[config.mk]
export PLATFORM = ihp-sg13g2
export DESIGN_NAME = inert_ctrl_flat
export DESIGN_NICKNAME = d
export VERILOG_FILES = /design/src/rtl/inert_ctrl_if.sv /design/src/rtl/inert_ctrl.sv /design/src/flat_wrapper.sv
export SDC_FILE = /design/constraint.sdc
export NUM_CORES = 1
export LEC_CHECK = 0
export ABC_AREA = 0
export ABC_CLOCK_PERIOD_IN_PS = 2080
export BUFFER_PORTS_ARGS = -buffer_cell sg13g2_buf_4
export CELL_PAD_IN_SITES_DETAIL_PLACEMENT = 1
export CELL_PAD_IN_SITES_GLOBAL_PLACEMENT = 1
export CORE_MARGIN = 20
export CORE_UTILIZATION = 42
export DETAILED_ROUTE_END_ITERATION = 10
export PLACE_DENSITY_LB_ADDON = 0.1
export SLEW_MARGIN = 20
export SYNTH_ARGS = -nofsm -noshare
export SYNTH_HDL_FRONTEND = slang
export SYNTH_SLANG_ARGS = --single-unit
[constraint.sdc]
create_clock -name clk -period 2.08 [get_ports clk]
set_input_delay 0.104 -clock clk [delete_from_list [all_inputs] [get_ports clk]]
set_output_delay 0.104 -clock clk [all_outputs]
set_load 0.05 [all_outputs]
[src/rtl/inert_ctrl_if.sv]
// Bundle between inert_ctrl, the shared SPI master and inertial_integrator.
// master = the sequencer side; slave = the SPI master / consumer side.
interface inert_ctrl_if;
    localparam int unsigned WORD_W = 16;

    logic              INT;
    logic              done;
    logic [WORD_W-1:0] rd_data;
    logic              wrt;
    logic [WORD_W-1:0] cmd;
    logic              vld;
    logic [WORD_W-1:0] ptch_rt;
    logic [WORD_W-1:0] AZ;

    modport master (
        input  INT, done, rd_data,
        output wrt, cmd, vld, ptch_rt, AZ
    );

    modport slave (
        output INT, done, rd_data,
        input  wrt, cmd, vld, ptch_rt, AZ
    );
endinterface

[src/rtl/inert_ctrl.sv]
// IMU sequencer: power-up wait, 4 SPI config writes, then on each data-ready
// interrupt 4 SPI reads assembled into ptch_rt/AZ with a one-cycle vld pulse.
module inert_ctrl #(
    parameter int unsigned INIT_WAIT_BITS = 16
) (
    input  logic         clk,
    input  logic         rst,
    inert_ctrl_if.master bus
);
    localparam int unsigned NXFER  = 4;
    localparam int unsigned IDX_W  = 2;
    localparam int unsigned BYTE_W = 8;
    localparam int unsigned CMD_W  = 16;

    localparam logic [INIT_WAIT_BITS-1:0] TIMER_LAST = '1;
    localparam logic [INIT_WAIT_BITS-1:0] TIMER_PRE  = TIMER_LAST - INIT_WAIT_BITS'(1);

    typedef enum logic [2:0] {
        S_INIT_WAIT,
        S_WR,
        S_WR_WAIT,
        S_WAIT_INT,
        S_RD,
        S_RD_WAIT,
        S_VLD
    } state_t;

    function automatic logic [CMD_W-1:0] init_cmd(input logic [IDX_W-1:0] i);
        case (i)
            2'd0:    init_cmd = 16'h0D02;
            2'd1:    init_cmd = 16'h1053;
            2'd2:    init_cmd = 16'h1150;
            default: init_cmd = 16'h1460;
        endcase
    endfunction

    // Read order: pitch L, pitch H, AZ L, AZ H.
    function automatic logic [CMD_W-1:0] rd_cmd(input logic [IDX_W-1:0] i);
        case (i)
            2'd0:    rd_cmd = 16'hA200;
            2'd1:    rd_cmd = 16'hA300;
            2'd2:    rd_cmd = 16'hAC00;
            default: rd_cmd = 16'hAD00;
        endcase
    endfunction

    state_t                           state;
    logic [INIT_WAIT_BITS-1:0]        timer;
    logic [IDX_W-1:0]                 idx;
    logic [NXFER-1:0][BYTE_W-1:0]     rd_bytes;
    logic                             int_s1;
    logic                             int_s2;
    logic                             last_xfer;
    logic                             done_ok;
    logic                             unused_hi;

    assign last_xfer = (idx == IDX_W'(NXFER - 1));
    // A done coinciding with our own start pulse cannot belong to this transaction.
    assign done_ok   = bus.done && !bus.wrt;
    assign unused_hi = ^bus.rd_data[CMD_W-1:BYTE_W];

    always_ff @(posedge clk or posedge rst) begin
        if (rst) begin
            state       <= S_INIT_WAIT;
            timer       <= '0;
            idx         <= '0;
            rd_bytes    <= '0;
            int_s1      <= 1'b0;
            int_s2      <= 1'b0;
            bus.wrt     <= 1'b0;
            bus.cmd     <= '0;
            bus.vld     <= 1'b0;
            bus.ptch_rt <= '0;
            bus.AZ      <= '0;
        end else begin
            int_s1  <= bus.INT;
            int_s2  <= int_s1;
            bus.wrt <= 1'b0;
            bus.vld <= 1'b0;
            case (state)
                S_INIT_WAIT: begin
                    if (timer != TIMER_LAST) timer <= timer + INIT_WAIT_BITS'(1);
                    if (timer == TIMER_PRE || timer == TIMER_LAST) state <= S_WR;
                end
                S_WR: begin
                    bus.wrt <= 1'b1;
                    bus.cmd <= init_cmd(idx);
                    state   <= S_WR_WAIT;
                end
                S_WR_WAIT: begin
                    if (done_ok) begin
                        if (last_xfer) begin
                            idx   <= '0;
                            state <= S_WAIT_INT;
                        end else begin
                            idx   <= idx + IDX_W'(1);
                            state <= S_WR;
                        end
                    end
                end
                S_WAIT_INT: begin
                    if (int_s2) state <= S_RD;
                end
                S_RD: begin
                    bus.wrt <= 1'b1;
                    bus.cmd <= rd_cmd(idx);
                    state   <= S_RD_WAIT;
                end
                S_RD_WAIT: begin
                    if (done_ok) begin
                        rd_bytes[idx] <= bus.rd_data[BYTE_W-1:0];
                        if (last_xfer) begin
                            idx   <= '0;
                            state <= S_VLD;
                        end else begin
                            idx   <= idx + IDX_W'(1);
                            state <= S_RD;
                        end
                    end
                end
                S_VLD: begin
                    bus.vld     <= 1'b1;
                    bus.ptch_rt <= {rd_bytes[1], rd_bytes[0]};
                    bus.AZ      <= {rd_bytes[3], rd_bytes[2]};
                    state       <= S_WAIT_INT;
                end
                default: state <= S_INIT_WAIT;
            endcase
        end
    end
endmodule

[src/flat_wrapper.sv]
// flat-port wrapper written by rule: the top's interface ports become plain ports
module inert_ctrl_flat 
#(
    parameter int unsigned INIT_WAIT_BITS = 16
)
  (clk, rst, bus_INT, bus_done, bus_rd_data, bus_wrt, bus_cmd, bus_vld, bus_ptch_rt, bus_AZ);
  inert_ctrl_if bus_i ();
  input  logic clk;
  input  logic rst;
  input wire logic [$bits(bus_i.INT)-1:0] bus_INT;
  input wire logic [$bits(bus_i.done)-1:0] bus_done;
  input wire logic [$bits(bus_i.rd_data)-1:0] bus_rd_data;
  output wire logic [$bits(bus_i.wrt)-1:0] bus_wrt;
  output wire logic [$bits(bus_i.cmd)-1:0] bus_cmd;
  output wire logic [$bits(bus_i.vld)-1:0] bus_vld;
  output wire logic [$bits(bus_i.ptch_rt)-1:0] bus_ptch_rt;
  output wire logic [$bits(bus_i.AZ)-1:0] bus_AZ;
  assign bus_i.INT = bus_INT;
  assign bus_i.done = bus_done;
  assign bus_i.rd_data = bus_rd_data;
  assign bus_wrt = bus_i.wrt;
  assign bus_cmd = bus_i.cmd;
  assign bus_vld = bus_i.vld;
  assign bus_ptch_rt = bus_i.ptch_rt;
  assign bus_AZ = bus_i.AZ;
  inert_ctrl #(.INIT_WAIT_BITS(INIT_WAIT_BITS)) u_core (.clk(clk), .rst(rst), .bus(bus_i));
endmodule
After elaboration in Yosys (flattened, before gate mapping)
Cells that the tools add are included.

Reduce and logical (&&, ||, !) cells: 13. $lt $le $gt $ge: 2. Mux-type cells: 16. Add/subtract/negate cells: 2. Equality and inequality tests: 16.

Operator list (number): $pmux W13 S3 (1); $pmux W12 S3 (1); $bwmux W32 (1); $eq A16 B16 Y1 const B (2); $pmux W16 S2 (1); $pmux W3 S7 (1); $add A16 B1 Y16 const B (1); $demux W8 S2 (1); $ne A16 B16 Y1 const B (1); $mux W3 (4); $eq A3 B3 Y1 const B (3); $mux W8 (1); $ne A2 B1 Y1 const B (4); $eq A3 B2 Y1 const B (2); $mux W2 (3); $reduce_and A2 Y1 (3); $eq A2 B2 Y1 const B (2); $reduce_and A4 Y1 (1); $reduce_or A2 Y1 (2); $eq A3 B1 Y1 const B (1); $logic_not A3 Y1 (1); $lt A2 B3 Y1 const B (1); $add A2 B1 Y2 const B (1); $eq A2 B1 Y1 const B (1); 7 further kinds (9).

Flip-flop bits (word level): 105. Bits of input ports: 20. Output and inout bits: 50.

Longest topological paths before layout
Gate-level depths: netlist of the first run.

Word-level depth: 5. Mapped depth: 6. Gate-level depth less buffers: 4.

Worst setup path before layout of the first run
No wires, ideal clock.

Path kind: register to register. Start point: register, netlist name u_core.bus.wrt. End point: register u_core.rd_bytes[16] (netlist name). Library setup time: 0.122 ns. Clock period less this slack: 1.266 ns. Path buffers: 0. Required time: 1.958 ns. Arrival time: 1.145 ns. Path slack: 0.814 ns. Cell stages (with the launch flop): 5. Cell sequence: dfrbpq_1 > nor2b_1 > nand3_1 > nor3_2 > mux2_1.

Word-level cells in the longest chain between the ends: 3.

Ends and longest elaborated chain: $logic_not A1 Y1 (line inert_ctrl.sv:59) `assign done_ok = bus.done && !bus.wrt;`; $logic_and A1 B1 Y1 (line inert_ctrl.sv:59); $reduce_and A2 Y1 (no line); end signal, assigned by index (line inert_ctrl.sv:111) `rd_bytes[idx] <= bus.rd_data[BYTE_W-1:0];`; end, declared (line inert_ctrl.sv:50) `logic [NXFER-1:0][BYTE_W-1:0] rd_bytes;`.

No other way between the ends. A chain may end at the register's enable or synchronous reset.

Worst setup path after layout of the first run
Start point: register u_core.state[1]. End point: register u_core.rd_bytes[16] (netlist name).

Word-level cells in the longest chain between the ends: 2.

Ends and longest elaborated chain: start, declared (line inert_ctrl.sv:47) `state_t state;`; start signal, assigned (line inert_ctrl.sv:64) `state <= S_INIT_WAIT;`; start signal, assigned (line inert_ctrl.sv:83) `if (timer == TIMER_PRE || timer == TIMER_LAST) state <= S_WR;`; start signal, assigned (line inert_ctrl.sv:88) `state <= S_WR_WAIT;`; $eq A3 B3 Y1 (line inert_ctrl.sv:80) `case (state)`; $reduce_and A2 Y1 (no line).

No other way between the ends.

==> results of run 1 <==
[synth_stat cells, drive strengths merged]
cell type,count
dfrbpq,99
nor2,13
nand4,7
nand2b,5
a21o,1
buf,20
nor4,3
xor2,8
nor2b,5
tielo,1
or2,3
xnor2,5
nor3,3
a21oi,10
inv,15
o21ai,14
nand3,12
a22oi,13
nand2,11
and3,3
and4,3
and2,3
mux2,66
a221oi,1
[layout by cell type (no fill, tap or decap)]
| master | instances |
|---|---|
| dfrbpq_1 | 99 |
| mux2_1 | 66 |
| buf_4 | 59 |
| inv_1 | 28 |
| buf_1 | 26 |
| buf_8 | 16 |
| o21ai_1 | 14 |
| a22oi_1 | 13 |
| nand3_1 | 12 |
| nor2_1 | 11 |
| nand2_1 | 11 |
| a21oi_1 | 10 |
| dlygate4sd3_1 | 9 |
| xor2_1 | 8 |
| nand4_1 | 7 |
| xnor2_1 | 5 |
| nand2b_1 | 5 |
| nor2b_1 | 4 |
| tielo | 4 |
| buf_2 | 4 |
| or2_1 | 3 |
| and4_1 | 3 |
| and2_1 | 3 |
| and3_1 | 3 |
| nor3_2 | 2 |
| nor4_1 | 2 |
| nor2_2 | 2 |
| nor2b_2 | 1 |
| nor3_1 | 1 |
| a221oi_1 | 1 |
| nor4_2 | 1 |
| a21o_1 | 1 |
[worst max-delay path, delay by kind of cell (launching register included)]
| family | cells | cell delay [ns] |
|---|---|---|
| flip-flops | 1 | 0.23 |
| multiplexers | 1 | 0.25 |
| AND/OR/NAND/NOR | 3 | 0.84 |
[where the power goes]
group          internal, mW  total (mW)  switching (mW)
logic                 0.729        1.69           0.964
clock network         0.599        1.08           0.481
registers              3.39        3.65           0.258
total                  4.72        6.42            1.70
[final timing paths]
| path | slack (ns) | depth (start not counted) | to | startpoint |
|---|---|---|---|---|
| worst max register to register | 0.64 | 4 | u_core.rd_bytes[16]$_DFFE_PP0P_ | u_core.state[1]$_DFFE_PP0P_ |
| min in group clk | 0.08 | 4 | u_core.idx[0]$_DFFE_PP0P_ | bus_done |
| worst min-delay path | 0.04 | 2 | u_core.timer[1]$_DFFE_PP0P_ | rst |
| worst max-delay path | 0.64 | 4 | u_core.rd_bytes[16]$_DFFE_PP0P_ | u_core.state[1]$_DFFE_PP0P_ |
| worst min register to register | 0.19 | 0 | u_core.int_s2$_DFF_PP0_ | u_core.int_s1$_DFF_PP0_ |
| max in group asynchronous | 1.43 | 5 | u_core.bus.AZ[1]$_DFFE_PP0P_ | rst |
[routing by layer]
metal / track usage, % / vias to the layer above
Metal3: 9.47 / 2
Metal2: 14.2 / 1256
Metal4: 0 / 0
Metal5: 0 / -
Metal1: - / 1415
[per-stage QoR]
stage                     setup slack [ns]  cells
after global placement               0.647    395
final                                0.640    434
after CTS                            0.590    434
after global routing                 0.475    434
after detailed placement             0.607    395
after floorplan                     0.0631    327
[final cells by class]
cell class | count | share of cell area (%)
clock buffers | 17 | 4.31
clock inverters | 13 | 0.778
inverters | 15 | 0.898
multi-input cells | 189 | 27.0
flip-flops and latches | 99 | 53.3
tie cells | 4 | 0.319
repair buffers | 97 | 13.4
[repair_timing]
item | 4_1_cts | 5_1_grt
endpoints found under the hold margin | 33 | 0
endpoints found under the setup margin | 0 | 0
hold buffers | 9 | 0
[registers in the layout, indices dropped and copies added, names as in the netlist]
| signal | flops |
|---|---|
| u_core.rd_bytes | 32 |
| u_core.bus.AZ | 16 |
| u_core.bus.ptch_rt | 16 |
| u_core.timer | 16 |
| u_core.bus.cmd | 10 |
| u_core.state | 3 |
| u_core.idx | 2 |
| u_core.bus.vld | 1 |
| u_core.bus.wrt | 1 |
| u_core.int_s1 | 1 |
| u_core.int_s2 | 1 |
[kinds of logic after synthesis]
family,Yosys count
other cells,1
compound gates,39
flops,99
simple gates,71
buf+inv,35
mux,66
xor+xnor,13
==> out/metrics.yaml, run 1 <==
final_layout:
  area_growth_pct: 20.2
  final_area_um2: 9090
  fin_util_pct: 52.8
  fill_cells: 1038
  n_antenna_cell: 0
  drive_above_1_share_pct: 19.6
  seq_area_um2: 4850
  multi_input_comb_area_um2: 2450
  nNetsFinal: 443
synth:
  yosysTopAreaCellShare_pct: 64.1
  synth_top_cell_by_area: "dfrbpq_1"
  synth_mux_area_share_pct: 15.8
  synth_xor_xnor_area_share_pct: 2.49
  postSynthCellCount: 324
  synth-seq-area-share_pct: 64.1
  synth_compound_area_share_pct: 5.10
  synth_area_um2: 7560
  yosysWarnings: 1
  synth.area.top_cells: "dfrbpq_1 (64%), mux2_1 (16%), a22oi_1 (1.9%)"
  syn_avg_cell_area_um2: 23.3
  ys_ff_latch: 99
  synth_cell_types: 31
  synth_comb_area_leader: "multiplexers"
  synthSimpleGateAreaFrac_pct: 9.02
sta:
  setup_violations: 0
  totalNegativeSetupSlack_ns: 0
  fin_worst_skew_ns: 0.00389
  drv_fanout: 1
  rsz0062_at_grt: "false"
  post-route-min-period_ns: 1.44
  fin_crit_sh_pct: 69.2
  drv_slew: 0
  finalHoldViolCount: 0
  hold_slack_ns: 0.0438
  slew_headroom_pct: 82.2
  timing.fmax_mhz: 694
  worstMarginPinSlew_ns: 0.447
cts:
  cts.path.max_buffers: 2
  cts_resized: 0
  post-cts-setup-buffers: 0
  clock-sinks: 99
  cts_tree: "done"
  cts_made_buffers: 17
  root_buffer: "buf_4"
  path_clk_slew_ns: 0.04
  cts.htree.levels: 4
  clock_latency_ns: 0.33
run:
  drv_cap: 0
floorplanning:
  nWellTaps: 0
  core_area_um2: 17200
  design.die.area_um2: 30300
  ioPinCount: 70
  die_h_um: 174
  start_util_pct: 43.9
  rows: 34
  die_x_um: 174
placed_design:
  place_area_um2: 8480
  place.gp.congestion: 0.493
  hpwl_mm: 9.47
  numPortBuffers: 57
setup_path:
  path_cells: "nor2b_2 -> nand3_1 -> nor3_2 -> mux2_1"
  startpoint_type: "register"
  endpoint_kind: "register"
  crit_fanout: 8
  critical_path_arrival_ns: 1.65
  worstPathRequired_ns: 2.29
  criticalPathCategory: "reg -> reg"
  slowest_delay_ns: 0.42
  slowest_stage: "nor3_2"
drt:
  wl_metal2_mm: 6.89
  initialDrtViolationCount: 122
  dr_wl_metal3_mm: 5.78
  top_layer: "Metal4"
  via_per_inst: 6.16
  dr_total_vias: 2673
  wl_metal4_um: 15
  wire_per_inst_um: 29.2
  route.antenna.remaining_nets: 0
  drt-pass1-iter-count: 4
  totalWireLength_mm: 12.7
  drc: 0
status:
  outcome: "finished with violations"
  violations: "max-fanout violations"
grt:
  antenna_found_initial: 0
  grt_pass1_wl_mm: 20.3
  grt_start_max_net_pins: 17
  grt_overflow: 0
  track_usage_pct: 5.78
  grt_pass1_vias: 2985
power:
  vdd_ir_drop_max_mv: 15.6
  cellPowerDensity_nw_per_um2: 706
  leakage_nw: 535
  p_total_mw: 6.42
worst_hold_path:
  worstHoldPathType: "in -> async"
Note: power is estimated with default switching activity, not from simulation.
==> run 2: changes to the inputs <==
--- a/config.mk
+++ b/config.mk
@@ -5,13 +5,13 @@
 export SDC_FILE = /design/constraint.sdc
 export NUM_CORES = 1
 export LEC_CHECK = 0
-export ABC_AREA = 0
-export ABC_CLOCK_PERIOD_IN_PS = 2080
+export ABC_AREA = 1
+export ABC_CLOCK_PERIOD_IN_PS = 1300
 export BUFFER_PORTS_ARGS = -buffer_cell sg13g2_buf_4
 export CELL_PAD_IN_SITES_DETAIL_PLACEMENT = 1
 export CELL_PAD_IN_SITES_GLOBAL_PLACEMENT = 1
 export CORE_MARGIN = 20
-export CORE_UTILIZATION = 42
+export CORE_UTILIZATION = 41
 export DETAILED_ROUTE_END_ITERATION = 10
 export PLACE_DENSITY_LB_ADDON = 0.1
 export SLEW_MARGIN = 20
==> constraint.sdc (replaced) <==
create_clock -name clk -period 1.3 [get_ports clk]
set_input_delay 0.065 -clock clk [delete_from_list [all_inputs] [get_ports clk]]
set_output_delay 0.065 -clock clk [all_outputs]
set_load 0.05 [all_outputs]
==> out/metrics.yaml, run 2 <==
sta:
  post-route-min-period_ns: 1.17  # was 1.44 ns
  hold_slack_ns: 0.0110  # was 0.0438 ns
  setup_violations: 0  # unchanged
  worstMarginPinSlew_ns: 0.227  # was 0.447 ns
  drv_fanout: 1  # unchanged
  fin_ws_ns: 0.127  # was 0.640 ns
  rsz0062_at_grt: "false"  # unchanged
  timing.fmax_mhz: 852  # was 694 MHz
  slew_headroom_pct: 90.9  # was 82.2%
  finalHoldViolCount: 0  # unchanged
  fin_worst_skew_ns: 0.00260  # was 0.00389 ns
  drv_slew: 0  # unchanged
  fin_crit_sh_pct: 90.3  # was 69.2%
  totalNegativeSetupSlack_ns: 0  # unchanged
synth:
  synth-seq-area-share_pct: 64.8  # was 64.1%
  synth_top_cell_by_area: "dfrbpq_1"  # unchanged
  synth_mux_area_share_pct: 7.76  # was 15.8%
  synthSimpleGateAreaFrac_pct: 13.6  # was 9.02%
  synthTopCellsByCount: "dfrbpq_1 (99), nand2_1 (66), o21ai_1 (45), inv_1 (32), mux2_1 (32)"  # was dfrbpq_1 (99), mux2_1 (66), buf_1 (17), inv_1 (15), o21ai_1 (14)
  postSynthCellCount: 371  # was 324
  synth.area.top_cells: "dfrbpq_1 (65%), mux2_1 (7.8%), nand2_1 (6.4%)"  # was dfrbpq_1 (64%), mux2_1 (16%), a22oi_1 (1.9%)
  yosysWarnings: 1  # unchanged
  syn_avg_cell_area_um2: 20.2  # was 23.3 µm²
  synth.most_common_cell: "dfrbpq_1"  # unchanged
  synth_xor_xnor_area_share_pct: 2.33  # was 2.49%
  synth_compound_area_share_pct: 6.86  # was 5.10%
  synth_cell_types: 27  # was 31
  synth_comb_area_leader: "simple AND/OR/NAND/NOR gates"  # was multiplexers
  ys_ff_latch: 99  # unchanged
  synth_ff_type: "dfrbpq_1"  # unchanged
  synth_area_um2: 7480  # was 7560 µm²
  yosysTopAreaCellShare_pct: 64.8  # was 64.1%
drt:
  wl_metal4_um: 32  # was 15 µm
  wire_per_inst_um: 26.4  # was 29.2 µm
  dr_total_vias: 2796  # was 2673
  top_layer: "Metal4"  # unchanged
  initialDrtViolationCount: 79  # was 122
  via_per_inst: 5.65  # was 6.16
  dr_wl_metal3_mm: 5.87  # was 5.78 mm
  drt-pass1-iter-count: 4  # unchanged
  totalWireLength_mm: 13.1  # was 12.7 mm
  drc: 0  # unchanged
  route.antenna.remaining_nets: 0  # unchanged
  wl_metal2_mm: 7.18  # was 6.89 mm
placed_design:
  numPortBuffers: 57  # unchanged
  place_area_um2: 8530  # was 8480 µm²
  hpwl_mm: 10.0  # was 9.47 mm
  post-place-ws_ns: 0.0890  # was 0.607 ns
  place.gp.congestion: 0.511  # was 0.493
  dpl.cell_count: 460  # was 395
setup_path:
  crit_fanout: 6  # was 8
  startpoint_type: "register"  # unchanged
  cp_top_family: "simple AND/OR/NAND/NOR gates"  # unchanged
  critical_path_arrival_ns: 1.39  # was 1.65 ns
  crit_top_cell: "buf_1"
  endpoint_kind: "register"  # unchanged
  slowest_delay_ns: 0.23  # was 0.42 ns
  path_cells: "inv_1 -> nand3_1 -> nor2_2 -> buf_1 -> nand2_2 -> buf_1 -> nand2_1 -> o21ai_1"  # was nor2b_2 -> nand3_1 -> nor3_2 -> mux2_1
  slowest_stage: "dfrbpq_1"  # was nor3_2
  criticalPathCategory: "reg -> reg"  # unchanged
  worstPathRequired_ns: 1.52  # was 2.29 ns
  cp.buffers_inverters: 3  # was 0
final_layout:
  drive_above_1_share_pct: 21.2  # was 19.6%
  area_growth_pct: 21.5  # was 20.2%
  final_common_cell: "dfrbpq_1"  # unchanged
  nNetsFinal: 504  # was 443
  largest_reg_flops: 32  # unchanged
  n_antenna_cell: 0  # unchanged
  fin_util_pct: 50.9  # was 52.8%
  finalNonFillerCells: 495  # was 434
  layout_common_cells: "dfrbpq_1 (99), nand2_1 (66), buf_4 (60)"  # was dfrbpq_1 (99), mux2_1 (66), buf_4 (59)
  largest-register: "u_core.rd_bytes"  # unchanged
  final_area_um2: 9090  # about the same
run:
  drv_cap: 0  # unchanged
floorplanning:
  rows: 35  # was 34
  start_util_pct: 41.9  # was 43.9%
  die_x_um: 175  # was 174 µm
  ioPinCount: 70  # unchanged
  design.die.area_um2: 30600  # was 30300 µm²
  die_h_um: 175  # was 174 µm
  core_area_um2: 17800  # was 17200 µm²
  nWellTaps: 0  # unchanged
grt:
  grt_overflow: 0  # unchanged
  antenna_found_initial: 0  # unchanged
  grt_start_max_net_pins: 17  # unchanged
  track_usage_pct: 6.11  # was 5.78%
  grt_pass1_vias: 3197  # was 2985
  grt_pass1_wl_mm: 21.3  # was 20.3 mm
power:
  p_total_mw: 5.94  # was 6.42 mW
  cellPowerDensity_nw_per_um2: 653  # was 706 nW/µm²
  clkPwrFrac_pct: 29.1  # was 16.8%
  swShare_pct: 14.2  # was 26.5%
  cell_internal_pwr_mw: 5.09  # was 4.72 mW
  pwr-share-seq_pct: 69.1  # was 56.8%
  p_comb_share_pct: 1.8  # was 26.4%
  vdd_ir_drop_max_mv: 5.31  # was 15.6 mV
  p_switching_uw: 842  # was 1.70 mW
  leakage_nw: 564  # was 535 nW
cts:
  root_buffer: "buf_4"  # unchanged
  cts_tree: "done"  # unchanged
  cts_made_buffers: 17  # unchanged
  clock-sinks: 99  # unchanged
  cts.path.max_buffers: 2  # unchanged
  cts.htree.levels: 4  # unchanged
  post-cts-setup-buffers: 0  # unchanged
  path_clk_slew_ns: 0.04  # about the same
  clock_latency_ns: 0.33  # about the same
worst_hold_path:
  worstHoldPathType: "in -> async"  # unchanged
status:
  outcome: "finished with violations"  # unchanged
  violations: "max-fanout violations"  # unchanged
## run 2: cell count changes after synthesis, sizes merged, moves of 11 or more
cell and change:
a22oi -11, inv +18, mux2 -34, nand2 +67, o21ai +31
## run 2: logic make-up after synthesis
logic type	Yosys count
AO/OA/AOI/OAI	55
other	1
multiplexers	32
XOR/XNOR	12
buffers and inverters	48
flip-flops	99
AND/OR/NAND/NOR	124
## run 2: worst reg2reg max path, delay by kind of cell (launching register included)
family	cells	stage delay [ns]
AOI/OAI and AO/OA	1	0.05
buffers and inverters	3	0.34
DFF	1	0.23
and+or+nand+nor	4	0.44
## run 2: final timing paths
check / start / endpoint / slack, ns / cells after the start
min in group clk: bus_rd_data[6] / u_core.rd_bytes[22]$_DFFE_PP0P_ / 0.01 / 3
hold / removal: rst / u_core.rd_bytes[25]$_DFFE_PP0P_ / 0.01 / 2
setup reg to reg: u_core.state[1]$_DFFE_PP0P_ / u_core.rd_bytes[15]$_DFFE_PP0P_ / 0.13 / 8
hold reg to reg: u_core.int_s1$_DFF_PP0_ / u_core.int_s2$_DFF_PP0_ / 0.20 / 0
max in group asynchronous: rst / u_core.rd_bytes[3]$_DFFE_PP0P_ / 0.85 / 4
setup / recovery: u_core.state[1]$_DFFE_PP0P_ / u_core.rd_bytes[15]$_DFFE_PP0P_ / 0.13 / 8
## run 2: per-layer routing
metal | vias to the layer above | GRT usage, %
Metal1 | 1533 | -
Metal2 | 1252 | 15.1
Metal3 | 11 | 9.99
Metal4 | 0 | 0
Metal5 | - | 0
## run 2: power by group through the flow
stage | logic [mW] | clock network, mW | registers [mW]
6_report | 0.109 | 1.73 | 4.10
5_1_grt | 0.120 | 1.89 | 4.10
4_1_cts | 0.111 | 1.78 | 4.10
3_5_place_dp | 0.101 | 0 | 4.15
3_3_place_gp | 0.100 | 0 | 4.15
2_1_floorplan | 0.0504 | 0 | 4.15
## run 2: layout make-up
cell class,count,area [µm²]
fillers,1140,8760
flip-flops and latches,99,4850
multi-input cells,223,2300
repair buffers,106,1260
clock buffers,17,392
inverters,33,187
clock inverters,13,70.8
tie cells,4,29.0
## run 2: what timing repair did
item | in CTS | in global routing
hold buffers | 5 | 0
setup endpoints to repair | 0 | 12
resized for setup | 0 | 3
hold endpoints to repair | 16 | 0
==> run 3: changes to the inputs <==
--- a/config.mk
+++ b/config.mk
@@ -10,8 +10,9 @@
 export BUFFER_PORTS_ARGS = -buffer_cell sg13g2_buf_4
 export CELL_PAD_IN_SITES_DETAIL_PLACEMENT = 1
 export CELL_PAD_IN_SITES_GLOBAL_PLACEMENT = 1
-export CORE_MARGIN = 20
+export CORE_MARGIN = 30
 export CORE_UTILIZATION = 41
+export CTS_CLUSTER_DIAMETER = 30
 export DETAILED_ROUTE_END_ITERATION = 10
 export PLACE_DENSITY_LB_ADDON = 0.1
 export SLEW_MARGIN = 20
==> out/metrics.yaml, run 3 (same netlist as run 2, synthesis figures left out) <==
power:
  vdd_ir_drop_max_mv: 6.11  # was 5.31 mV
  leakage_nw: 558  # was 564 nW
  cellPowerDensity_nw_per_um2: 645  # was 653 nW/µm²
  p_total_mw: 5.92  # was 5.94 mW
floorplanning:
  die_x_um: 195  # was 175 µm
  ioPinCount: 70  # unchanged
  core_area_um2: 17800  # about the same
  design.die.area_um2: 38000  # was 30600 µm²
  rows: 35  # unchanged
  start_util_pct: 42.1  # was 41.9%
  nWellTaps: 0  # unchanged
  die_h_um: 195  # was 175 µm
sta:
  drv_slew: 0  # unchanged
  fin_crit_sh_pct: 92.0  # was 90.3%
  slew_headroom_pct: 89.2  # was 90.9%
  fin_ws_ns: 0.104  # was 0.127 ns
  totalNegativeSetupSlack_ns: 0  # unchanged
  post-route-min-period_ns: 1.20  # was 1.17 ns
  finalHoldViolCount: 0  # unchanged
  drv_fanout: 1  # unchanged
  timing.fmax_mhz: 836  # was 852 MHz
  fin_worst_skew_ns: 0.00720  # was 0.00260 ns
  worstMarginPinSlew_ns: 0.271  # was 0.227 ns
  setup_violations: 0  # unchanged
  rsz0062_at_grt: "false"  # unchanged
setup_path:
  crit_fanout: 7  # was 6
  critical_path_arrival_ns: 1.41  # was 1.39 ns
  path_cells: "inv_1 -> nand2_1 -> nor2_2 -> buf_4 -> mux2_1"  # was inv_1 -> nand3_1 -> nor2_2 -> buf_1 -> nand2_2 -> buf_1 -> nand2_1 -> o21ai_1
  r2r_end: "u_core.bus.ptch_rt[0]$_DFFE_PP0P_"  # was u_core.rd_bytes[15]$_DFFE_PP0P_
  reg2reg_depth: 5  # was 8
  r2r-start: "u_core.state[0]$_DFFE_PP0P_"  # was u_core.state[1]$_DFFE_PP0P_
  worstPathRequired_ns: 1.52  # about the same
  cp_top_family: "simple AND/OR/NAND/NOR gates"  # unchanged
  rrSetupSlack_ns: 0.10  # was 0.13 ns
  slowest_delay_ns: 0.25  # was 0.23 ns
  slowest_stage: "nor2_2"  # was dfrbpq_1
  endpoint_kind: "register"  # unchanged
  startpoint_type: "register"  # unchanged
  criticalPathCategory: "reg -> reg"  # unchanged
  cp.buffers_inverters: 2  # was 3
worst_hold_path:
  min-delay-start: "bus_rd_data[5]"
  worstHoldPathType: "in -> reg"  # was in -> async
  whs_endpoint: "u_core.rd_bytes[29]$_DFFE_PP0P_"
  hold_path_depth: 3
cts:
  cts.path.max_buffers: 2  # unchanged
  root_buffer: "buf_4"  # unchanged
  cts.htree.levels: 4  # unchanged
  path_clk_slew_ns: 0.04  # about the same
  clock_latency_ns: 0.34  # was 0.33 ns
  cts_made_buffers: 17  # unchanged
  post-cts-setup-buffers: 0  # unchanged
  clock-sinks: 99  # unchanged
  cts_tree: "done"  # unchanged
final_layout:
  final_common_cell: "dfrbpq_1"  # unchanged
  finalNonFillerCells: 496  # was 495
  drive_above_1_share_pct: 22.2  # was 21.2%
  largest-register: "u_core.rd_bytes"  # unchanged
  layout_common_cells: "dfrbpq_1 (99), nand2_1 (66), buf_4 (61)"  # was dfrbpq_1 (99), nand2_1 (66), buf_4 (60)
  largest_reg_flops: 32  # unchanged
  area_growth_pct: 22.8  # was 21.5%
  n_antenna_cell: 0  # unchanged
  nNetsFinal: 505  # was 504
grt:
  track_usage_pct: 4.88  # was 6.11%
  grt_pass1_vias: 3168  # was 3197
  grt_start_max_net_pins: 17  # unchanged
  grt_pass1_wl_mm: 21.3  # about the same
  antenna_found_initial: 0  # unchanged
  grt_overflow: 0  # unchanged
status:
  violations: "max-fanout violations"  # unchanged
  outcome: "finished with violations"  # unchanged
placed_design:
  hpwl_mm: 10.6  # was 10.0 mm
  numPortBuffers: 57  # unchanged
  post-place-ws_ns: 0.0800  # was 0.0890 ns
  dpl.cell_count: 458  # was 460
  place.gp.congestion: 0.503  # was 0.511
drt:
  via_per_inst: 5.64  # was 5.65
  initialDrtViolationCount: 85  # was 79
  wire_per_inst_um: 27.3  # was 26.4 µm
  drt-pass1-iter-count: 4  # unchanged
  totalWireLength_mm: 13.5  # was 13.1 mm
  route.antenna.remaining_nets: 0  # unchanged
  drc: 0  # unchanged
  dr_total_vias: 2798  # was 2796
run:
  drv_cap: 0  # unchanged
run 3: worst max path at each step:
stage	cells after the start	endpoint	startpoint	slack (ns)
3_3_place_gp	6	u_core.rd_bytes[23]$_DFFE_PP0P_	u_core.state[1]$_DFFE_PP0P_	0.12
5_1_grt	5	u_core.bus.ptch_rt[10]$_DFFE_PP0P_	u_core.state[0]$_DFFE_PP0P_	0.002
6_report	5	u_core.bus.ptch_rt[0]$_DFFE_PP0P_	u_core.state[0]$_DFFE_PP0P_	0.10
3_5_place_dp	6	u_core.rd_bytes[17]$_DFFE_PP0P_	u_core.state[1]$_DFFE_PP0P_	0.08
2_1_floorplan	1	u_core.bus.AZ[0]$_DFFE_PP0P_	rst	0.16
4_1_cts	6	u_core.rd_bytes[21]$_DFFE_PP0P_	u_core.state[1]$_DFFE_PP0P_	0.08
run 3: timing repair:
action / in CTS / in global routing
setup endpoints to repair: 0 / 18
gates resized for setup: 0 / 3
hold buffers: 6 / 2
endpoints found under the hold margin: 16 / 3
run 3: cell type report:
type | count | area (µm²)
Timing Repair Buffer | 107 | 1350
Clock buffer | 17 | 392
Clock inverter | 13 | 70.8
Sequential cell | 99 | 4850
Multi-Input combinational cell | 223 | 2300
Fill cell | 1115 | 8600
Tie cell | 4 | 29.0
Inverter | 33 | 187
run 3: metrics by stage:
stage          cell area (µm²)  utilization [%]  hold slack [ns]
6_report                  9180             51.7          0.00737
5_1_grt                   9180             51.7          0.00789
3_5_place_dp              8570             48.2            0.160
2_1_floorplan             7500                -           0.0972
3_3_place_gp              8570             48.2            0.160
4_1_cts                   9130             51.4          0.00324
run 3: metal layers:
layer / routed length (µm) / GRT usage, % / vias to the layer above / part of all wire (%)
Metal1: - / - / 1530 / -
Metal2: 7530 / 12.2 / 1264 / 56
Metal3: 5980 / 7.81 / 4 / 44
Metal4: 19 / 0 / 0 / 0.14
Metal5: 0 / 0 / - / 0
run 3: worst register-to-register path, stage by stage, from the launching register on:
cell and delay [ns]:
dfrbpq_1 0.23, inv_1 0.11, nand2_1 0.12, nor2_2 0.25, buf_4 0.20, mux2_1 0.17
run 3: where the power goes:
part | switching [mW] | internal [mW]
Clock | 0.747 | 0.958
Sequential | 0.000346 | 4.10
Combinational | 0.0729 | 0.0428
Total | 0.820 | 5.10
